<file path="config.mk">
export PLATFORM = ihp-sg13g2
export DESIGN_NAME = addsub_serial
export DESIGN_NICKNAME = d
export VERILOG_FILES = /design/src/rtl/addsub_serial.sv
export SDC_FILE = /design/constraint.sdc
export NUM_CORES = 1
export LEC_CHECK = 0
export BUFFER_PORTS_ARGS = -buffer_cell sg13g2_buf_2
export CAP_MARGIN = 25
export CORE_MARGIN = 25
export CORE_UTILIZATION = 45
export CTS_CLUSTER_SIZE = 7
export DETAILED_ROUTE_END_ITERATION = 10
export PLACE_DENSITY = 0.65
export REMOVE_ABC_BUFFERS = 1
export SYNTH_ARGS = -nofsm -noshare
export SYNTH_HDL_FRONTEND = slang
export SYNTH_SLANG_ARGS = --single-unit
</file>
<file path="constraint.sdc">
create_clock -name clk -period 3.1 [get_ports clk]
set_input_delay 0.775 -clock clk [delete_from_list [all_inputs] [get_ports clk]]
set_output_delay 0.775 -clock clk [all_outputs]
set_load 0.02 [all_outputs]
</file>
<file path="src/rtl/addsub_serial.sv">
// addsub_serial
//   Multi-cycle two's-complement adder/subtractor. A WIDTH-bit operand pair is
//   processed SLICE bits per clock, LSB slice first, with the ripple carry held
//   in a register between slices. ctrl=0 adds, ctrl=1 subtracts (B inverted,
//   carry-in forced to 1).
//
// Ports
//   clk, rst_n        clock, asynchronous active-low reset
//   in_valid/in_ready operand handshake (in_ready high only in IDLE)
//   a, b, ctrl        operands and operation select, sampled on accept
//   out_valid/out_ready result handshake (out_valid high only in DONE)
//   s                 sum/difference modulo 2^WIDTH
//   c                 carry out of MSB (subtract: 1 = no borrow)
//   ovf               signed overflow (carry into MSB ^ carry out of MSB)
//   zero              s == 0
//
// state | meaning
// ------+---------------------------------------------------------------
// IDLE  | waiting for in_valid; operands are latched on acceptance
// RUN   | one slice per cycle; results committed on the last slice
// DONE  | result valid; held until out_ready
module addsub_serial #(
  parameter int WIDTH = 16,
  parameter int SLICE = 4
) (
  input  logic             clk,
  input  logic             rst_n,
  input  logic             in_valid,
  output logic             in_ready,
  input  logic [WIDTH-1:0] a,
  input  logic [WIDTH-1:0] b,
  input  logic             ctrl,
  output logic             out_valid,
  input  logic             out_ready,
  output logic [WIDTH-1:0] s,
  output logic             c,
  output logic             ovf,
  output logic             zero
);

  localparam int NSLICE = WIDTH / SLICE;
  localparam int IW     = (NSLICE > 1) ? $clog2(NSLICE) : 1;
  localparam logic [IW-1:0] LAST = IW'(NSLICE - 1);

  localparam logic [1:0] ST_IDLE = 2'd0;
  localparam logic [1:0] ST_RUN  = 2'd1;
  localparam logic [1:0] ST_DONE = 2'd2;

  logic [1:0]       state_q, state_d;
  logic [WIDTH-1:0] a_q, a_d;
  logic [WIDTH-1:0] b_q, b_d;     // already conditionally inverted
  logic             carry_q, carry_d;
  logic [IW-1:0]    idx_q, idx_d;
  logic [WIDTH-1:0] acc_q, acc_d; // working sum, separate from s so s only
                                  // changes on completion
  logic [WIDTH-1:0] s_q, s_d;
  logic             c_q, c_d;
  logic             ovf_q, ovf_d;
  logic             zero_q, zero_d;

  logic [SLICE-1:0] a_sl, b_sl;
  logic [SLICE:0]   sl_sum;
  logic             msb_cin;
  int unsigned      off;

  always_comb begin
    off     = int'(idx_q) * SLICE;
    a_sl    = a_q[off +: SLICE];
    b_sl    = b_q[off +: SLICE];
    sl_sum  = {1'b0, a_sl} + {1'b0, b_sl} + {{SLICE{1'b0}}, carry_q};
    // Carry into the top bit of the slice, recovered from the sum bit.
    msb_cin = a_sl[SLICE-1] ^ b_sl[SLICE-1] ^ sl_sum[SLICE-1];

    state_d = state_q;
    a_d     = a_q;
    b_d     = b_q;
    carry_d = carry_q;
    idx_d   = idx_q;
    acc_d   = acc_q;
    s_d     = s_q;
    c_d     = c_q;
    ovf_d   = ovf_q;
    zero_d  = zero_q;

    case (state_q)
      ST_IDLE: begin
        if (in_valid) begin
          a_d     = a;
          b_d     = b ^ {WIDTH{ctrl}};
          carry_d = ctrl;
          idx_d   = '0;
          acc_d   = '0;
          state_d = ST_RUN;
        end
      end
      ST_RUN: begin
        acc_d[off +: SLICE] = sl_sum[SLICE-1:0];
        carry_d             = sl_sum[SLICE];
        if (idx_q == LAST) begin
          s_d     = acc_d;
          c_d     = sl_sum[SLICE];
          ovf_d   = msb_cin ^ sl_sum[SLICE];
          zero_d  = (acc_d == '0);
          state_d = ST_DONE;
        end else begin
          idx_d = idx_q + IW'(1);
        end
      end
      ST_DONE: begin
        if (out_ready) state_d = ST_IDLE;
      end
      default: state_d = ST_IDLE;
    endcase
  end

  always_ff @(posedge clk or negedge rst_n) begin
    if (!rst_n) begin
      state_q <= ST_IDLE;
      a_q     <= '0;
      b_q     <= '0;
      carry_q <= 1'b0;
      idx_q   <= '0;
      acc_q   <= '0;
      s_q     <= '0;
      c_q     <= 1'b0;
      ovf_q   <= 1'b0;
      zero_q  <= 1'b0;
    end else begin
      state_q <= state_d;
      a_q     <= a_d;
      b_q     <= b_d;
      carry_q <= carry_d;
      idx_q   <= idx_d;
      acc_q   <= acc_d;
      s_q     <= s_d;
      c_q     <= c_d;
      ovf_q   <= ovf_d;
      zero_q  <= zero_d;
    end
  end

  assign in_ready  = (state_q == ST_IDLE);
  assign out_valid = (state_q == ST_DONE);
  assign s         = s_q;
  assign c         = c_q;
  assign ovf       = ovf_q;
  assign zero      = zero_q;

endmodule

</file>
[After elaboration in Yosys (flattened, before gate mapping)]
Index checks and enable logic that the tools add are counted.
Widths: inputs -> output; s select.
Storage, ports and cells
  input bits: 37
  register bits after elaboration: 72
  output and inout port bits: 21
  word-level logic and storage cells: 49
Cells by class
  multiplexer cells: 12
  add/sub/neg operators: 4
  equality and inequality tests: 7
  bitwise logic cells: 4
  shift operators: 4
  reduce and logical (&&, ||, !) cells: 8
Operator list (number)
  $neg 4->34: 1
  $shift 4x34->16 const A: 1
  $shiftx 4x34->16: 1
  $pmux 16 s2: 1
  $shiftx 16x5->4: 2
  $bwmux 16: 1
  $logic_not 16->1: 1
  $mux 16: 1
  $xor 16x16->16: 1
  $mux 2: 5
  $ne 2x2->1 const B: 3
  $pmux 2 s3: 1
  $reduce_and 2->1: 3
  $reduce_and 3->1: 2
  $add 4x4->5: 1
  $add 5x1->5: 1
  $eq 2x2->1 const B: 2
  $pmux 2 s2: 1
  $xor 1x1->1: 3
  $add 2x1->2 const B: 1
  $eq 2x1->1 const B: 1
  $logic_not 2->1: 1
  $ne 2x1->1 const B: 1
  $pmux 1 s2: 1
  2 further kinds: 2

[Longest topological paths before layout]
Gate-level depths: netlist (run 1).
  word-level depth: 6
  gate-level depth with buffers: 9
  depth with buffers taken out: 6

[Worst setup path before layout (run 1)]
OpenSTA, ideal clock, no wires.
  path kind: input-to-reg
  start: input port ctrl
  end: register b_q[10]
  arrival time: 1392 ps
  stages on the path: 4
  library setup time: 126 ps
  path buffers: 2
  data required time: 2974 ps
  slack: 1581 ps
  cells stage by stage: buf_1 buf_1 xnor2_1 o21ai_1
Between the ends
  longest elaborated chain between the ends: 1
Ends and longest elaborated chain
  start: declaration: line 32  | input logic ctrl,
  $xor 16x16->16: line 89  | b_d = b ^ {WIDTH{ctrl}};
  end signal: assignment: line 120  | b_q <= '0;
  end signal: assignment: line 131  | b_q <= b_d;
  end: declaration: line 51  | logic [WIDTH-1:0] b_q, b_d;
No other way between the ends.
A chain may end at the register's enable or synchronous reset.

[Final worst setup path (run 1)]
  start: register idx_q[0]
  end: register acc_q[7]
Between the ends
  longest elaborated chain between the ends: 6
  elaborated cells on any way between the ends: 9
  classes of those cells: add/sub: 3; shift: 4; mux: 2
Ends and longest elaborated chain
  start: declaration: line 53  | logic [IW-1:0] idx_q, idx_d;
  start signal: assignment: line 133  | idx_q <= idx_d;
  $shiftx 16x5->4, on equally long branches: line 68, 69
  $add 4x4->5: line 70  | sl_sum = {1'b0, a_sl} + {1'b0, b_sl} + {{SLICE{1'b0}}, carry_q};
  $add 5x1->5: line 70
  $shiftx 4x34->16: line 97  | acc_d[off +: SLICE] = sl_sum[SLICE-1:0];
  $bwmux 16 (*): line 97
  $pmux 16 s2 (*): line 85  | case (state_q)
  end signal: assignment: line 123  | acc_q <= '0;
  end signal: assignment: line 134  | acc_q <= acc_d;
  end: declaration: line 54  | logic [WIDTH-1:0] acc_q, acc_d;
Every way passes the cells marked *; elsewhere a longest branch is shown, timed or not.

==> results of run 1 <==
-- area by class of cell --
class	count	share of cell area, %
timing repair buffer	88	10.24
multi-input combinational	211	35.05
clock inverter	10	0.7494
clock buffer	17	5.396
inverter	18	1.349
sequential	70	47.21
-- flip-flops by register name (all words and copies together) (netlist names) --
name and cells:
a_q 16, b_q 16, s 16, acc_q 14
idx_q 2, state_q 2, c 1, carry_q 1
ovf 1, zero 1
-- worst max path at each step --
stage | endpoint | slack (ps)
6_report | acc_q[7] | 1100
5_1_grt | acc_q[15] | 950
4_1_cts | acc_q[7] | 1120
3_5_place_dp | acc_q[7] | 1130
3_3_place_gp | acc_q[7] | 1220
2_1_floorplan | carry_q | 1130
-- power groups by stage --
stage | clock network, mW | registers [mW] | logic, mW
finish | 0.645 | 1.96 | 1.53
global route | 0.699 | 2.00 | 1.71
CTS | 0.658 | 1.96 | 1.54
detailed placement | 0 | 1.97 | 1.53
global placement | 0 | 1.97 | 1.51
floorplan | 0 | 2.01 | 1.05
-- worst max-delay path, cell delays in order, from the launching register on --
cell	delay (ps)
dfrbpq_1	210
buf_1	350
mux4_1	400
o21ai_1	220
a221oi_1	190
o21ai_1	210
nand2_1	180
o21ai_1	120
-- through the flow --
step                      worst slack [ps]  hold WS (ps)  total power [mW]
after CTS                             1121         285.4             4.160
after global placement                1222         273.1             3.477
after floorplan                       1128         262.0             3.068
after detailed placement              1132         276.2             3.502
after global routing                 945.3         299.3             4.404
final                                 1097         281.7             4.133
-- metal layers --
layer / share of wire, % / up-vias / GRT usage [%]
Metal5: 0 / - / 0
Metal3: 45 / 60 / 9.151
Metal2: 51 / 1144 / 13.98
Metal1: - / 1354 / -
Metal4: 3.7 / 0 / 0.06332
-- logic make-up (layout without fill, tap and decap cells) --
family | after synthesis | count (layout) | share of synthesized area (%)
buf+inv | 36 | 133 | 4.301
xor+xnor | 23 | 23 | 5.348
compound gates | 63 | 63 | 9.992
flops | 70 | 70 | 54.93
simple gates | 86 | 86 | 11.54
mux | 39 | 39 | 13.89
-- layout by cell type (no fill, tap or decap), drive strengths merged --
master  instances
a221oi          3
nand4           5
mux2           31
nor2b           2
or4             3
nand2b          5
a21oi           5
xnor2          21
nor2           10
and2            1
inv            28
buf           105
dfrbpq         70
nand3           7
mux4            8
nor3            3
nand2          42
and3            1
xor2            2
nor4            1
or2             5
a21o            5
o21ai          40
a22oi          10
or3             1
==> impl_metrics.yaml, run 1 <==
cts:
  numCtsBuffers: 17
  clock_tree_from_tritoncts: "built"
  worstSkewPairLatency_ps: 330
  clock_tree.buffer_depth: 2
  post_cts.repair.setup_buffers: 0
  post_cts_hold_buffer_count: 0
  number_of_h_tree_levels: 4
  cts_root_buf: "buf_4"
  cts_resized: 0
  cts_num_sinks: 70
  cts.reportedPaths.clkPinSlew_ps: 30
sta:
  grt_setup_unrepaired: "no"
  timing_max_transition_violations_final: 0
  layout_worst_path_cycle_share_pct: 64.60
  min_period_ps: 2003
  achievable-frequency_ghz: 0.4993
  worst_slew_margin_rel_pct: 83.85
  tns_ps: 0
  hold_viol_final: 0
  worst_slew_pin_slew_ps: 405.0
  fin_skew_ps: 2.365
  drv_fanout: 1
  timing.final.setup_violations: 0
global_route:
  grt_max_degree: 17
  grt_pass1_vias: 2754
  grt_first_pass_wirelength_um: 17720
  number_of_antenna_violations_at_the_first_check_in_global_routing: 0
  grt_use_total_pct: 5.666
  grt_remaining_overflow: 0
pwr:
  power_density_nw_per_um2: 569.1
  power_switching_share_pct: 30.27
  max-vdd-ir-drop_mv: 14.67
  power.static_leakage_nw: 419.2
  p_sw_mw: 1.251
  clkPwrFrac_pct: 15.6
  pwr-share-comb_pct: 37.1
  cellInternalPower_mw: 2.882
  share_seq_of_total_power_pct: 47.3
drt:
  wirelength_um: 11120
  ant_nets: 0
  routed-via-count: 2558
  detailedRoute.firstIterationViolations: 128
  detailedRoute.firstPassIterationCount: 4
  routed-wl-metal4_um: 407
  metal3WireLength_um: 4989
  via_per_inst: 6.179
  drc: 0
  route.layer.metal2.wl_um: 5721
  drt-wirelength-per-cell_um: 26.86
placement:
  postPlaceCellArea_um2: 6817
  dp.final_hpwl_um: 8715
  port-buffer-count: 57
  dp_cells: 387
  gpl.final_weighted_congestion: 0.4871
finish:
  post-route-util_pct: 54.69
  layout.area.seq_um2: 3429
  antennaDiodeCount: 0
  finish.cell_count_without_fillers: 414
  area_growth_syn_to_layout_pct: 16.33
  layout.filler_cells: 723
  drive_above_1_share_pct: 18.12
  postLayoutCellArea_um2: 7263
  nets: 443
  multi_input_comb_area_um2: 2546
synth:
  post_synth_num_cell_types: 27
  synthTopCellsByCount: "70 x dfrbpq_1, 42 x nand2_1, 40 x o21ai_1"
  synthesis.area_per_instance_um2: 19.70
  yosysSeqAreaShare_pct: 54.93
  ys_seq_elements: 70
  syn_inst: 317
  count_leader_synth: "dfrbpq_1"
  postSynth.topFlopCell: "dfrbpq_1"
  synth_top_cell_area_share_pct: 54.93
  ys_warn_count: 1
  ranking_of_synthesized_cells_by_area: "dfrbpq_1 55%, mux2_1 9.0%, o21ai_1 5.8%"
  most_area_hungry_cell_type_in_the_yosys_netlist: "dfrbpq_1"
  syn_area_um2: 6243
floorplan:
  initial_core_util_pct: 47.01
  tapcell.inserted: 0
  coreArea_um2: 13280
  rows: 30
  die_area_um2: 28150
  num_io_pins: 58
  fp.dieH_um: 167.8
  die_x_um: 167.8
worst_setup_path:
  critical_path.endpoint_type: "flop"
  crit-reg2reg-capture: "acc_q[7]"
  worstPathArrival_ps: 2210
  timing.critical_path.from_type: "flop"
  reg2reg_depth: 7
  crit_type: "reg -> reg"
  rr_startpoint: "idx_q[0]"
  cp_max_fo: 8
  required_ps: 3310
  rrSetupSlack_ps: 1100
  cp-startpoint: "idx_q[0]"
hold_path:
  hold_start: "ovf"
  worst_hold_path_type: "reg -> reg"
  hold-path-endpoint: "ovf"
  min_path_cells: 2
outcome:
  run_status: "finished, violations left"
  violations: "max-fanout violations"
job:
  drv_cap: 0
No activity file was read; power rests on OpenSTA's default activity.
==> run 2, diff against run 1 <==
PLACE_DENSITY = 0.68   (was 0.65)
clock period = 1.8 ns   (was 3.1 ns; I/O delays follow)
==> run 2 against run 1 <==
Against the previous run: the run still ends with max-fanout violations unresolved; design area grew 0.47%; maximum frequency grew 23%; wire length is 0.51% higher; highest routed layer unchanged; die area stayed put.
==> impl_metrics.yaml, run 2 (same netlist as run 1, synthesis figures left out) <==
floorplan:
  rows: 30
  initial_core_util_pct: 47.01
  tapcell.inserted: 0
  fp.dieH_um: 167.8
  coreArea_um2: 13280
  die_x_um: 167.8
  die_area_um2: 28150
  num_io_pins: 58
cts:
  number_of_h_tree_levels: 4
  numCtsBuffers: 17
  clock_tree.buffer_depth: 2
  cts_num_sinks: 70
  cts_root_buf: "buf_4"
  cts.reportedPaths.clkPinSlew_ps: 30
  worstSkewPairLatency_ps: 330
  clock_tree_from_tritoncts: "built"
drt:
  via_per_inst: 6.177
  drc: 0
  drt-wirelength-per-cell_um: 26.74
  detailedRoute.firstIterationViolations: 116
  detailedRoute.firstPassIterationCount: 4
  ant_nets: 0
  wirelength_um: 11180
  routed-via-count: 2582
sta:
  achievable-frequency_ghz: 0.6132
  drv_fanout: 1
  hold_viol_final: 0
  timing.final.setup_violations: 0
  worst_slew_pin_slew_ps: 296.5
  fin_skew_ps: 2.979
  timing_max_transition_violations_final: 0
  worst_slew_margin_rel_pct: 88.17
  tns_ps: 0
  grt_setup_unrepaired: "no"
  layout_setup_ws_ps: 169.1
  layout_worst_path_cycle_share_pct: 90.60
  min_period_ps: 1631
global_route:
  grt_first_pass_wirelength_um: 17530
  grt_remaining_overflow: 0
  grt_max_degree: 17
  number_of_antenna_violations_at_the_first_check_in_global_routing: 0
  grt_pass1_vias: 2748
  grt_use_total_pct: 5.531
finish:
  layout.area.seq_um2: 3431
  drive_above_1_share_pct: 18.66
  layout.filler_cells: 737
  area_growth_syn_to_layout_pct: 16.88
  most_common_cell_after_layout_fill_and_taps_aside: "dfrbpq_1"
  finish.cell_count_without_fillers: 418
  nets: 447
  layout_common_cells: "69 x dfrbpq_1, 60 x buf_2, 42 x nand2_1"
  antennaDiodeCount: 0
  multi_input_comb_area_um2: 2546
placement:
  dp.final_hpwl_um: 8839
  dp_cells: 387
  port-buffer-count: 57
  gpl.final_weighted_congestion: 0.4939
  place_worst_setup_slack_ps: 68.63
worst_setup_path:
  stages_on_worst_setup_path: 6
  timing.critical_path.from_type: "flop"
  worst_path_largest_cell_delay_ps: 340
  critical-path-top-delay-family: "compound AO/OA/AOI/OAI gates"
  required_ps: 2000
  crit_type: "reg -> reg"
  reg2reg_depth: 6
  worstPathCellList: "mux4_1 -> o21ai_1 -> a221oi_1 -> o21ai_1 -> nand2_1 -> o21ai_1"
  critPathMostFrequentCell: "o21ai_1"
  worstPathArrival_ps: 1830
  worstPathBufferInverterCount: 0
  cp_max_fo: 8
  critical_path.endpoint_type: "flop"
  timing.critical_path.slowest_stage_cell: "mux4_1"
pwr:
  share_seq_of_total_power_pct: 47.6
  power_density_nw_per_um2: 980.8
  max-vdd-ir-drop_mv: 10.19
  power_switching_share_pct: 30.54
  pwr-share-comb_pct: 37.0
  cellInternalPower_mw: 4.971
  p_sw_mw: 2.186
  clkPwrFrac_pct: 15.5
  power.static_leakage_nw: 415.9
outcome:
  violations: "max-fanout violations"
  run_status: "finished, violations left"
hold_path:
  worst_hold_path_type: "reg -> reg"
  min_path_cells: 2
job:
  drv_cap: 0
-- run 2: metrics by stage --
step / util, % / cell area, um^2 / total power, mW / hold slack, ps
floorplan: - / 6073 / 5.283 / 262.0
global placement: 51.35 / 6820 / 5.990 / 271.7
detailed placement: 51.35 / 6820 / 6.058 / 275.0
CTS: 54.71 / 7267 / 7.190 / 284.4
global route: 54.95 / 7298 / 7.600 / 272.4
finish: 54.95 / 7298 / 7.158 / 279.1
-- run 2: path summary, 6_finish.rpt --
kind                            slack (ps)   endpoint  startpoint
worst max-delay path                   170  acc_q[15]    idx_q[0]
worst min-delay path                   280      s[11]       s[11]
worst max register to register         170  acc_q[15]    idx_q[0]
worst min register to register         280      s[11]       s[11]
max in group asynchronous              990  acc_q[15]       rst_n
min in group asynchronous              350     a_q[9]       rst_n
-- run 2: worst register-to-register path, stage by stage (launching register included) --
cell and delay, ps:
dfrbpq_2 270, mux4_1 340, o21ai_1 210, a221oi_1 190, o21ai_1 220, nand2_1 160
o21ai_1 110
-- run 2: power by group through the flow --
stage	combinational (mW)	clock [mW]	sequential (mW)
floorplan	1.81	0	3.47
global placement	2.56	0	3.43
detailed placement	2.62	0	3.43
CTS	2.64	1.13	3.42
global route	2.92	1.20	3.48
finish	2.65	1.11	3.40
-- run 2: layer usage --
metal	part of all wire, %	GRT usage [%]	vias up	routed length [um]
Metal5	0	0	-	0
Metal4	2.2	0	0	242
Metal3	46	9.409	38	5154
Metal2	52	13.09	1178	5778
Metal1	-	-	1366	-
-- run 2: area by class of cell --
| cell class | instances | area share, % |
|---|---|---|
| sequential | 70 | 47.02 |
| clock buffer | 17 | 5.370 |
| multi-input combinational | 211 | 34.88 |
| clock inverter | 10 | 0.7459 |
| timing repair buffer | 92 | 10.64 |
| inverter | 18 | 1.343 |
-- run 2: what timing repair did --
item | in CTS | in global routing
endpoints found under the setup margin | 0 | 11
gates resized for setup | 0 | 1
hold buffers | 0 | 0
setup buffers | 0 | 4
